===== src/rtl/bus_arbiter_pkg.sv =====
// Shared encodings and next-owner rotation for the four-master bus arbiter.
package bus_arbiter_pkg;

    localparam logic REQ_ENABLE    = 1'b1;
    localparam logic REQ_DISABLE   = 1'b0;
    localparam logic GRANT_ENABLE  = 1'b1;
    localparam logic GRANT_DISABLE = 1'b0;
    localparam logic AS_ENABLE     = 1'b1;
    localparam logic AS_DISABLE    = 1'b0;

    localparam int BUS_OWNER_W = 2;

    typedef logic [BUS_OWNER_W-1:0] owner_t;

    localparam owner_t BUS_OWNER_M0 = 2'd0;
    localparam owner_t BUS_OWNER_M1 = 2'd1;
    localparam owner_t BUS_OWNER_M2 = 2'd2;
    localparam owner_t BUS_OWNER_M3 = 2'd3;

    // Owner keeps the bus while requesting, unless a forced rotation skips it.
    function automatic owner_t next_owner(
        input owner_t     cur,
        input logic [3:0] req,
        input logic       force_rot
    );
        owner_t nxt;
        owner_t cand;
        logic   found;
        nxt   = cur;
        found = 1'b0;
        if (req[cur] == REQ_ENABLE && !force_rot) begin
            found = 1'b1;
        end
        for (int i = 1; i < 4; i++) begin
            cand = cur + owner_t'(i);
            if (!found && req[cand] == REQ_ENABLE) begin
                nxt   = cand;
                found = 1'b1;
            end
        end
        return nxt;
    endfunction

endpackage


===== src/rtl/bus_arbiter.sv =====
// Round-robin arbiter for bus masters m0..m3, grant parked on last owner.
// Optional hold timeout enabled by defining BUS_ARB_TIMEOUT_EN.
module bus_arbiter
    import bus_arbiter_pkg::*;
#(
    parameter int MAX_HOLD = 16,
    parameter int HOLD_W   = 5
) (
    input  logic       clk,
    input  logic       reset,
    input  logic       m0_req,
    input  logic       m1_req,
    input  logic       m2_req,
    input  logic       m3_req,
    input  logic       m_as,
    output logic       m0_grant,
    output logic       m1_grant,
    output logic       m2_grant,
    output logic       m3_grant,
    output logic [1:0] arb_owner
);

    owner_t     owner;
    owner_t     nxt;
    logic [3:0] req;
    logic       force_rot;

    assign req = {m3_req, m2_req, m1_req, m0_req};

`ifdef BUS_ARB_TIMEOUT_EN
    logic [HOLD_W-1:0] hold_cnt;
    logic              others_req;

    always_comb begin
        others_req = 1'b0;
        for (int i = 0; i < 4; i++) begin
            if (owner_t'(i) != owner && req[i] == REQ_ENABLE) begin
                others_req = 1'b1;
            end
        end
    end

    // Never preempt in the middle of a transfer.
    assign force_rot = (hold_cnt == HOLD_W'(MAX_HOLD)) &&
                       (m_as == AS_DISABLE);

    always_ff @(posedge clk or posedge reset) begin
        if (reset) begin
            hold_cnt <= '0;
        end else if (nxt != owner || !others_req) begin
            hold_cnt <= '0;
        end else if (hold_cnt != HOLD_W'(MAX_HOLD)) begin
            hold_cnt <= hold_cnt + 1'b1;
        end
    end
`else
    logic unused_as;
    assign unused_as = m_as;
    assign force_rot = 1'b0;
`endif

    assign nxt = next_owner(owner, req, force_rot);

    always_ff @(posedge clk or posedge reset) begin
        if (reset) begin
            owner <= BUS_OWNER_M0;
        end else begin
            owner <= nxt;
        end
    end

    assign m0_grant  = (owner == BUS_OWNER_M0) ? GRANT_ENABLE : GRANT_DISABLE;
    assign m1_grant  = (owner == BUS_OWNER_M1) ? GRANT_ENABLE : GRANT_DISABLE;
    assign m2_grant  = (owner == BUS_OWNER_M2) ? GRANT_ENABLE : GRANT_DISABLE;
    assign m3_grant  = (owner == BUS_OWNER_M3) ? GRANT_ENABLE : GRANT_DISABLE;
    assign arb_owner = owner;

endmodule


===== config.mk =====
export PLATFORM = ihp-sg13g2
export DESIGN_NAME = bus_arbiter
export DESIGN_NICKNAME = d
export VERILOG_FILES = /design/src/rtl/bus_arbiter_pkg.sv /design/src/rtl/bus_arbiter.sv
export SDC_FILE = /design/constraint.sdc
export NUM_CORES = 1
export LEC_CHECK = 0
export BUFFER_PORTS_ARGS = -buffer_cell sg13g2_buf_1
export CORE_AREA = 18 18 81 84
export CTS_BUF_LIST = sg13g2_buf_16
export CTS_CLUSTER_DIAMETER = 40
export DETAILED_ROUTE_END_ITERATION = 12
export DIE_AREA = 0 0 99 102
export HOLD_SLACK_MARGIN = 0.08
export MAX_ROUTING_LAYER = Metal4
export PLACE_DENSITY_LB_ADDON = 0.25
export RECOVER_POWER = 50
export SETUP_SLACK_MARGIN = 0.4
export SLEW_MARGIN = 10
export SYNTH_ARGS = -nofsm -noshare
export SYNTH_HDL_FRONTEND = slang
export SYNTH_SLANG_ARGS = --single-unit

===== constraint.sdc =====
create_clock -name clk -period 0.8 [get_ports clk]
set_input_delay 0.24 -clock clk [delete_from_list [all_inputs] [get_ports clk]]
set_output_delay 0.24 -clock clk [all_outputs]
set_load 0.005 [all_outputs]

# Word level (Yosys, flattened, before mapping)
# Index checks and enable logic that the tools add are counted.
word_totals:
  inputBits: 7
  mem_bits_ro: 0
  regBits: 2
  mem_bits_rw: 0
  n_memories: 0
  latch_bits: 0
op_classes:
  eq_ne: 3
  div_mod_pow: 0
  add_sub_neg: 3
  mul: 0
  shift: 0
  magnitude_cmp: 4
  reduce_logical: 8
  bitwise_logic: 0
  n_mux: 18
ops:
  columns: ["op", "n"]
  rows:
  - ["< comparator 2 x 3 -> 1 bit (second input constant)", 4]
  - ["2-to-1 mux 1 bit", 11]
  - ["binary-select mux 1 bit (select 2 bit)", 4]
  - ["2-to-1 mux 2 bit", 3]
  - ["adder 2 bit (second input constant)", 2]
  - ["== test 2 bit (second input constant)", 2]
  - ["logical AND 1 bit", 3]
  - ["zero test 1 bit", 3]
  - ["nonzero test 3 bit", 1]
  - ["adder 2 x 1 -> 2 bit (second input constant)", 1]
  - ["== test 2 x 1 -> 1 bit (second input constant)", 1]
  - ["zero test 2 bit", 1]

# Logic depth before layout (Yosys ltp)
# Gate-level depths: netlist of the first run.
depth:
  word_depth: 12
  mapped_depth: 3
  mapped_depth_nobuf: 3

# Worst setup path before layout of the first run
# No wires, ideal clock.
synth_path:
  path_type: "input to register"
  startpoint: "input m2_req"
  endpoint: "register owner[0] (netlist: arb_owner[0])"
  slack_ns: 0.175
  arrival_time_ns: 0.486
  required_time_ns: 0.661
  setup_time_ns: 0.139
  n_path_buf: 0
  path_stages: 3
  path_cell_list: "nor2b_1 nand2b_1 a221oi_1"
synth_between:
  elab_chain_cells: 12
synth_rtl:
  columns: ["item", "line", "source"]
  rows:
  - ["from (decl)", "bus_arbiter.sv:13", "input logic m2_req,"]
  - ["binary-select mux 1 bit (select 2 bit)", "bus_arbiter_pkg.sv:31", "if (req[cur] == REQ_ENABLE && !force_rot) begin"]
  - ["2-to-1 mux 1 bit (implied by the code)", "bus_arbiter_pkg.sv:31", null]
  - ["2-to-1 mux 1 bit", "bus_arbiter_pkg.sv:31", null]
  - ["zero test 1 bit", "bus_arbiter_pkg.sv:36", "if (!found && req[cand] == REQ_ENABLE) begin"]
  - ["logical AND 1 bit", "bus_arbiter_pkg.sv:36", null]
  - ["2-to-1 mux 1 bit", "bus_arbiter_pkg.sv:36", null]
  - ["zero test 1 bit", "bus_arbiter_pkg.sv:36", null]
  - ["logical AND 1 bit", "bus_arbiter_pkg.sv:36", null]
  - ["2-to-1 mux 1 bit", "bus_arbiter_pkg.sv:36", null]
  - ["zero test 1 bit", "bus_arbiter_pkg.sv:36", null]
  - ["logical AND 1 bit", "bus_arbiter_pkg.sv:36", null]
  - ["nonzero test 3 bit (no source line) or 2-to-1 mux 2 bit (tied branches)", null, null]
  - ["to (signal assigned)", "bus_arbiter.sv:68", "owner <= nxt;"]
  - ["to (decl)", "bus_arbiter.sv:23", "owner_t owner;"]
# Parallel ways exist; a longest one is shown, timed or not. The select of a mux whose other input is x is not followed.
# A chain may end at the register's enable or synchronous reset.

# Worst setup path after layout of the first run
layout_path:
  startpoint: "register owner[1] (netlist: arb_owner[1])"
  endpoint: "output m2_grant"
layout_between:
  elab_chain_cells: 2
layout_rtl:
  columns: ["item", "line", "source"]
  rows:
  - ["== test 2 bit", "bus_arbiter.sv:74", "assign m2_grant = (owner == BUS_OWNER_M2) ? GRANT_ENABLE : GRANT_DISABLE;"]
  - ["2-to-1 mux 1 bit", "bus_arbiter.sv:74", null]
  - ["to (decl)", "bus_arbiter.sv:18", "output logic m2_grant,"]
# No other way between the ends.

==> run summary, run 1 <==
Status = complete, no violations
Tot Pwr = 1.04 mW
Clk sinks = 2
Drt drc = 0
Crit path buffers/inverters = 1
FP Rows = 17
Detail Route Antenna Nets = 0
Routed wl Metal4 = 0 um
Crit Path Max Fanout = 7
DRT Metal2 WL = 418 um
Via count = 208
Clock Latency Late Sink = 0.11 ns
Sw power = 194 uW
Clock buffer depth = 2
Unrepaired setup endpoints after global routing = true
Number of synthesized register bits = 2
Routed WL per cell = 20.8 um
Worst Path Required = 0.56 ns
Metal3 GRT Util = 0.0249
Area Growth Syn to Fin = 104%
Vias in the first global route = 217
Switch share = 0.187
Design area = 581 sq um
HP Class = in2async
Starting Density = 0.0710
Max reg flops = 2
Post-route minimum period = 0.748 ns
Max-fanout violation count = 0
Clk pwr share = 0.609
CTS Buf Count = 3
Hold Fails Final Rpt = 0
Clock Skew = 0.0000950 ns
Port bufs = 11
Most common cell after layout, fill and taps aside = buf_1
Startpoint types = flip-flop
Critical-path cell list = nor2b_1, buf_1
Syn. warnings = 1
N_taps = 0
Layout cell share with drive strength beyond 1 = 0.250
DIE AREA = 10100 sq um
Most frequent cells in the layout = 12 x buf_1, 5 x nand2b_1, 5 x buf_2
VDD IR max = 0.00249 V
Worst slew pin tran = 0.111 ns
Syn Nets = 30
# hold bufs at CTS = 0
DP Worst Slack = 0.0314 ns
CP Data Arrival Time = 0.51 ns
Routability congestion estimate = 0.606
Final period utilization = 0.935
Syn Std Cell Area = 285 sq um
CTS tree = done
Gr busiest metal = Metal2
GRT Metal4 Usage = 0
TNS Setup = 0 ns
Flop pwr share = 0.191
Final Setup Violations = 0
Metal2 Use GR = 0.0291
Synth cell types = 11
DRT Wirelength = 915 um
Initial antenna violation count = 0
Fin. max-slew vios = 0
Combinational share of power = 0.200
Achievable Freq = 1340 MHz
Core footprint = 4010 sq um
Via-to-Cell Ratio = 4.73
Int Pwr = 843 uW
Post-Syn Instances = 23
CP Class = reg2out
Critical Path Max Stage Delay = 0.20 ns
Crit path max-delay cell type = dfrbpq_2
First drt pass iteration count = 3
Cell family with most CP delay = flip-flops
Pwr/cell area = 1790 nW/um^2
Antenna diodes = 0
Sequential cell area fraction in the yosys report = 0.344
Die span in x = 99 um
Global-route wire length before repair = 1330 um
CTS clock-pin slew for the worst setup and hold paths = 0.02 ns
I/O pins = 13
Slew HR = 0.956
Nature of the critical path endpoint = output pin
Fin nets = 53
Max cap viols = 0
Largest net degree at the start of global routing = 8
Dpl cell area = 385 sq um
Leak = 217 nW
Gr ovfl total = 0
1st-iter DRT viols = 36
CTS H-tree lvls = 1
Syn_area_per_cell = 12.4 sq um
Final WS setup = 0.0517 ns
Clock root buffer = buf_16
All-Layer GR Usage = 0.0186
WL Metal3 = 496 um
Die height = 102 um
==> area by class of cell <==
class,count,area (sq um)
Fill cell,307,3430
Multi-Input combinational cell,20,181
Timing Repair Buffer,18,156
Clock buffer,3,136
Sequential cell,2,102
Inverter,1,5.44
==> cell families (layout without fill, tap and decap cells) <==
| group | after synthesis | in the layout | synth area share |
|---|---|---|---|
| AOI/OAI and AO/OA | 5 | 5 | 0.178 |
| buffers and inverters | 1 | 22 | 0.0191 |
| DFF | 2 | 2 | 0.344 |
| and+or+nand+nor | 15 | 15 | 0.459 |
==> routing by layer <==
metal,vias up,share of wire
Metal5,-,0
Metal4,0,0
Metal3,0,0.54
Metal2,88,0.46
Metal1,120,-
==> synthesized netlist by cell type <==
library cell,count,area [sq um]
o21ai_1,3,27.2
nand2b_1,5,45.4
inv_1,1,5.44
nor2_1,3,21.8
or3_1,1,12.7
nor2b_1,3,27.2
dfrbpq_1,2,98.0
nand2_1,2,14.5
and2_1,1,9.07
a21oi_1,1,9.07
a221oi_1,1,14.5
==> per-stage QoR <==
step                std cells  utilization  hold slack, ns
floorplan                  23            -           0.316
global placement           36       0.0959           0.365
detailed placement         36       0.0959           0.359
CTS                        43        0.138           0.326
global route               44        0.145           0.350
finish                     44        0.145           0.341
==> what timing repair did <==
item | 4_1_cts | 5_1_grt
resized for setup | 3 | 5
endpoints found under the setup margin | 8 | 8
endpoints found under the hold margin | 0 | 0
pin swaps | 1 | 0
setup buffers | 4 | 1
==> power by group through the flow <==
stage	logic (mW)	clock network, mW	registers (mW)
CTS	0.178	0.637	0.196
global placement	0.139	0	0.206
finish	0.208	0.631	0.198
detailed placement	0.138	0	0.208
floorplan	0.0653	0	0.203
global route	0.233	0.647	0.204
==> worst paths after layout <==
kind	from	slack (ns)	endpoint	cells after the start
worst min register to register	arb_owner[0]	0.43	arb_owner[0]	3
worst min-delay path	reset	0.34	arb_owner[1]	2
worst max register to register	arb_owner[0]	0.11	arb_owner[0]	4
max in group asynchronous	reset	0.44	arb_owner[0]	2
min in group clk	m1_req	0.37	arb_owner[1]	3
worst max-delay path	arb_owner[1]	0.05	m2_grant	2
No activity file was read; power rests on OpenSTA's default activity.
==> run 2: changes to the inputs <==
Settings changed: PLACE_DENSITY_LB_ADDON 0.25 to 0.08.
==> run summary, run 2 (synthesis results as in run 1) <==
Clock Skew = 0.000196 ns (was 0.0000950 ns)
CTS tree = done (unchanged)
Clock buffer depth = 2 (unchanged)
Final period utilization = 0.939 (was 0.935)
Worst R2R End = arb_owner[0] (unchanged)
Tot Pwr = 1.04 mW (about the same)
Max cap viols = 0 (unchanged)
Most common cell after layout, fill and taps aside = buf_1 (unchanged)
Die height = 102 um (unchanged)
Combinational share of power = 0.207 (was 0.200)
Clk sinks = 2 (unchanged)
Die span in x = 99 um (unchanged)
Via count = 202 (was 208)
Post-route minimum period = 0.751 ns (was 0.748 ns)
Crit path max-delay cell type = dfrbpq_2 (unchanged)
Via-to-Cell Ratio = 4.70 (was 4.73)
Worst Path Required = 0.56 ns (about the same)
Startpoint types = flip-flop (unchanged)
Drt drc = 0 (unchanged)
VDD IR max = 0.00263 V (was 0.00249 V)
WL Metal3 = 501 um (was 496 um)
Clock Latency Late Sink = 0.11 ns (about the same)
Pwr/cell area = 1790 nW/um^2 (about the same)
Critical Path Max Stage Delay = 0.20 ns (about the same)
Max-fanout violation count = 0 (unchanged)
Core footprint = 4010 sq um (unchanged)
Register area = 102 sq um (unchanged)
Hold Fails Final Rpt = 0 (unchanged)
Leak = 218 nW (was 217 nW)
HP Class = in2async (unchanged)
TNS Setup = 0 ns (unchanged)
Critical-path cell list = buf_1, nor2b_2, buf_1 (was nor2b_1, buf_1)
Max reg flops = 2 (unchanged)
First drt pass iteration count = 2 (was 3)
CTS clock-pin slew for the worst setup and hold paths = 0.02 ns (about the same)
Nature of the critical path endpoint = output pin (unchanged)
Port bufs = 11 (unchanged)
Clk pwr share = 0.600 (was 0.609)
Clock root buffer = buf_16 (unchanged)
Antenna diodes = 0 (unchanged)
CTS H-tree lvls = 1 (unchanged)
I/O pins = 13 (unchanged)
Fin nets = 52 (was 53)
1st-iter DRT viols = 11 (was 36)
Achievable Freq = 1330 MHz (was 1340 MHz)
Worst-case reg-to-reg path depth = 4 (unchanged)
CP Class = reg2out (unchanged)
Layout cell share with drive strength beyond 1 = 0.302 (was 0.250)
Gr ovfl total = 0 (unchanged)
DIE AREA = 10100 sq um (unchanged)
FP Rows = 17 (unchanged)
Detail Route Antenna Nets = 0 (unchanged)
Worst slew pin tran = 0.110 ns (was 0.111 ns)
Sw power = 194 uW (about the same)
CP Data Arrival Time = 0.51 ns (about the same)
Routability congestion estimate = 0.598 (was 0.606)
DRT Wirelength = 921 um (was 915 um)
Most frequent cells in the layout = 12 x buf_1, 5 x nand2b_1, 4 x buf_2 (was 12 x buf_1, 5 x nand2b_1, 5 x buf_2)
Vias in the first global route = 215 (was 217)
Status = complete, no violations (unchanged)
Flop pwr share = 0.192 (was 0.191)
N_taps = 0 (unchanged)
Filler Cell Count = 304 (was 307)
Unrepaired setup endpoints after global routing = true (unchanged)
Critical Path Most Common Cell = buf_1
Area of the multi-input gates = 192 sq um (was 181 sq um)
Worst hold margin = 0.342 ns (was 0.341 ns)
CTS Buf Count = 3 (unchanged)
Fin. max-slew vios = 0 (unchanged)
Fin util = 0.145 (about the same)
Area Growth Syn to Fin = 104% (about the same)
Slew HR = 0.956 (about the same)
All-Layer GR Usage = 0.0190 (was 0.0186)
DRT Metal2 WL = 420 um (was 418 um)
Initial antenna violation count = 0 (unchanged)
Global-route wire length before repair = 1420 um (was 1330 um)
Final std cells w/o fill = 43 (was 44)
Placed insts = 35 (was 36)
Routed wl Metal4 = 0 um (unchanged)
Switch share = 0.186 (was 0.187)
Crit Path Max Fanout = 6 (was 7)
FF-to-FF Start = arb_owner[0] (unchanged)
Starting Density = 0.0710 (unchanged)
Routed WL per cell = 21.4 um (was 20.8 um)
Int Pwr = 849 uW (was 843 uW)
Final Setup Violations = 0 (unchanged)
R2R setup slack = 0.11 ns (about the same)
Largest net degree at the start of global routing = 7 (was 8)
[run 2: changes by cell type in the layout (fill, tap and decap cells not counted)]
cell / before / now
nor2b_2: 0 / 3
nor2b_1: 3 / 0
buf_2: 5 / 4
[run 2: per-stage QoR]
step                worst slack [ns]  area, sq um
global route                  0.0161          582
floorplan                      0.180          290
CTS                           0.0569          530
finish                        0.0485          582
detailed placement           0.00814          377
global placement             0.00782          377
[run 2: worst max-delay path by stage]
stage / from / end / cells after the start
finish: arb_owner[0] / m2_grant / 3
global route: arb_owner[0] / m2_grant / 3
CTS: arb_owner[0] / m1_grant / 2
detailed placement: m2_req / arb_owner[0] / 4
global placement: m2_req / arb_owner[0] / 4
floorplan: m2_req / arb_owner[0] / 3
[run 2: final cells by class]
cell class,instances,share of cell area
multi-input cells,20,0.330
repair buffers,17,0.252
clock buffers,3,0.234
flip-flops and latches,2,0.174
inverters,1,0.00935
[run 2: layer usage]
layer | vias up | part of all wire | GRT usage
Metal1 | 120 | - | -
Metal2 | 82 | 0.46 | 0.0291
Metal3 | 0 | 0.54 | 0.0260
Metal4 | 0 | 0 | 0
Metal5 | - | 0 | -
[run 2: timing repair]
action,4_1_cts,5_1_grt
pin swaps,0,2
endpoints found under the hold margin,0,0
hold buffers,0,0
setup buffers,2,3
resized for setup,1,8
endpoints found under the setup margin,8,8
[run 2: power groups by stage]
stage	sequential (mW)	combinational (mW)	clock [mW]
global route	0.205	0.245	0.644
floorplan	0.203	0.0653	0
CTS	0.198	0.162	0.632
finish	0.201	0.217	0.627
global placement	0.208	0.139	0
detailed placement	0.211	0.136	0
[run 2: worst max-delay path: cells and delay by family (launching register included)]
family | cells | cell delay (ns)
DFF | 1 | 0.20
buffers and inverters | 2 | 0.16
and+or+nand+nor | 1 | 0.04
==> run 3: changes to the inputs <==
Settings changed: ABC_AREA from default to 1.
==> run summary, run 3 <==
CP Data Arrival Time = 1.01 ns (was 0.51 ns)
Die height = 102 um (unchanged)
Max reg flops = 2 (unchanged)
Clk sinks = 2 (unchanged)
Gr ovfl total = 0 (unchanged)
Pwr/cell area = 2130 nW/um^2 (was 1790 nW/um^2)
Leak = 190 nW (was 218 nW)
Synth area leader = nand2_1 (was dfrbpq_1)
Startpoint types = flip-flop (unchanged)
Nature of the critical path endpoint = flip-flop (was output pin)
CTS tree = done (unchanged)
# hold bufs at CTS = 0 (unchanged)
1st-iter DRT viols = 24 (was 11)
Register area = 102 sq um (unchanged)
Fin. max-slew vios = 0 (unchanged)
Design area = 1000 sq um (was 582 sq um)
DIE AREA = 10100 sq um (unchanged)
Sequential cell area fraction in the yosys report = 0.172 (was 0.344)
Tot Pwr = 2.13 mW (was 1.04 mW)
Starting Density = 0.142 (was 0.0710)
Final period utilization = 1.27 (was 0.939)
Fin util = 0.250 (was 0.145)
Port bufs = 11 (unchanged)
Slew HR = 0.940 (was 0.956)
VDD IR max = 0.0268 V (was 0.00263 V)
Crit Path Max Fanout = 4 (was 6)
Global-route wire length before repair = 2260 um (was 1420 um)
Number of synthesized register bits = 2 (unchanged)
Syn Std Cell Area = 570 sq um (was 285 sq um)
Post-route minimum period = 1.02 ns (was 0.751 ns)
Vias in the first global route = 426 (was 215)
DRT Wirelength = 1410 um (was 921 um)
Die span in x = 99 um (unchanged)
Core footprint = 4010 sq um (unchanged)
Routed WL per cell = 15.3 um (was 21.4 um)
Syn Nets = 65 (was 30)
Drt drc = 0 (unchanged)
Max cap viols = 0 (unchanged)
Syn_area_per_cell = 9.82 sq um (was 12.4 sq um)
Via-to-Cell Ratio = 4.43 (was 4.70)
I/O pins = 13 (unchanged)
Detail Route Antenna Nets = 0 (unchanged)
Status = complete, but fails checks (was complete, no violations)
Detailed Place HPWL = 1120 um
CTS H-tree lvls = 1 (unchanged)
Clock buffer depth = 2 (unchanged)
Layout cell share with drive strength beyond 1 = 0.304 (was 0.302)
Most frequent cells in the layout = 26 x buf_1, 19 x nand2_1, 13 x nand2_2, 6 x inv_1, 6 x nand3_1 (was 12 x buf_1, 5 x nand2b_1, 4 x buf_2)
Clock Latency Late Sink = 0.11 ns (about the same)
CP Class = reg2reg (was reg2out)
Unrepaired setup endpoints after global routing = true (unchanged)
Failing checks = setup timing
Clock root buffer = buf_16 (unchanged)
Via count = 408 (was 202)
Fin nets = 101 (was 52)
CTS Buf Count = 3 (unchanged)
Post-Syn Instances = 58 (was 23)
Routability congestion estimate = 0.533 (was 0.598)
Hold Fails Final Rpt = 0 (unchanged)
HP Class = in2async (unchanged)
Final WS setup = -0.215 ns (was 0.0485 ns)
Final std cells w/o fill = 92 (was 43)
FP Rows = 17 (unchanged)
Placed insts = 83 (was 35)
Ys flop type = dfrbpq_1 (unchanged)
All-Layer GR Usage = 0.0279 (was 0.0190)
CTS clock-pin slew for the worst setup and hold paths = 0.02 ns (about the same)
Final Setup Violations = 5 (was 0)
Most common cell after layout, fill and taps aside = buf_1 (unchanged)
Yosys top cell area share = 0.357 (was 0.344)
Worst Path Required = 0.79 ns (was 0.56 ns)
Dpl cell area = 728 sq um (was 377 sq um)
Achievable Freq = 985 MHz (was 1330 MHz)
Antenna diodes = 0 (unchanged)
Filler Cell Count = 311 (was 304)
Worst slew pin tran = 0.151 ns (was 0.110 ns)
Most frequent cell after synthesis = nand2_1 (was nand2b_1)
Area Growth Syn to Fin = 76.1% (was 104%)
N_taps = 0 (unchanged)
Clock Skew = 0.000164 ns (was 0.000196 ns)
Initial antenna violation count = 0 (unchanged)
Synth cell types = 12 (was 11)
Area of the multi-input gates = 414 sq um (was 192 sq um)
Largest net degree at the start of global routing = 7 (unchanged)
Synth top cells by count = 28 x nand2_1, 6 x inv_1, 6 x nand3_1 (was 5 x nand2b_1, 3 x nor2_1, 3 x nor2b_1, 3 x o21ai_1)
Syn. warnings = 1 (unchanged)
Largest cells by area after synthesis = nand2_1 36%, dfrbpq_1 17%, nand3_1 9.6% (was dfrbpq_1 34%, nand2b_1 16%, nor2b_1 9.6%)
First drt pass iteration count = 2 (unchanged)
Max-fanout violation count = 0 (unchanged)
==> run 3: changes by cell type after synthesis, moves of 3 or more <==
cell / change
inv_1: +5
nand2_1: +26
nand2_2: +4
nand2b_1: -5
nand3_1: +6
nor2b_1: -3
==> run 3: worst paths after layout <==
| path | startpoint | endpoint | slack [ns] | depth (start not counted) |
|---|---|---|---|---|
| max | arb_owner[0] | arb_owner[0] | -0.22 | 8 |
| min | reset | arb_owner[0] | 0.34 | 2 |
| max reg2reg | arb_owner[0] | arb_owner[0] | -0.22 | 8 |
| min reg2reg | arb_owner[0] | arb_owner[0] | 0.41 | 3 |
| max in group asynchronous | reset | arb_owner[1] | 0.44 | 2 |
| min in group clk | arb_owner[0] | arb_owner[0] | 0.41 | 3 |
==> run 3: cell families (layout without fill, tap and decap cells) <==
group                     after synthesis  after routing  synth area share
and+or+nand+nor                        43             43             0.596
xor gates and xnor gates                2              2            0.0510
buffers and inverters                  10             44             0.166
DFF                                     2              2             0.172
AOI/OAI and AO/OA                       1              1            0.0159
==> run 3: timing repair <==
item / in CTS / in global routing
gates resized for setup: 2 / 17
setup buffers: 1 / 5
pin swaps: 0 / 2
endpoints found under the setup margin: 8 / 8
==> run 3: layout make-up <==
| type | count | area share |
|---|---|---|
| flip-flops and latches | 2 | 0.101 |
| clock buffers | 3 | 0.136 |
| inverters | 8 | 0.0506 |
| repair buffers | 33 | 0.300 |
| multi-input cells | 46 | 0.412 |
==> run 3: routing by layer <==
metal,vias up,wire length (um),track usage,part of all wire
Metal1,245,-,-,-
Metal2,163,863,0.0517,0.61
Metal3,0,548,0.0312,0.39
Metal4,0,0,0,0
Metal5,-,0,-,0
==> run 3: power breakdown <==
part           switching, mW  total, mW  internal (mW)
logic                  0.578       1.22          0.642
clock network         0.0831      0.626          0.543
registers             0.0590      0.288          0.229
total                  0.720       2.13           1.41
==> run 3: through the flow <==
step	hold slack [ns]	setup TNS, ns	setup WS [ns]
after floorplan	0.361	-0.167	-0.115
after detailed placement	0.400	-0.473	-0.237
after global placement	0.413	-0.539	-0.271
final	0.343	-0.618	-0.215
after CTS	0.324	-0.618	-0.216
after global routing	0.359	-0.982	-0.319
==> run 3: worst max-delay path, cell delays in order (launching register included) <==
cell      delay, ns
dfrbpq_2       0.21
buf_8          0.09
xor2_1         0.13
nand2_2        0.07
nand2_2        0.05
nand3_1        0.15
buf_1          0.11
nand2_1        0.03
o21ai_1        0.05
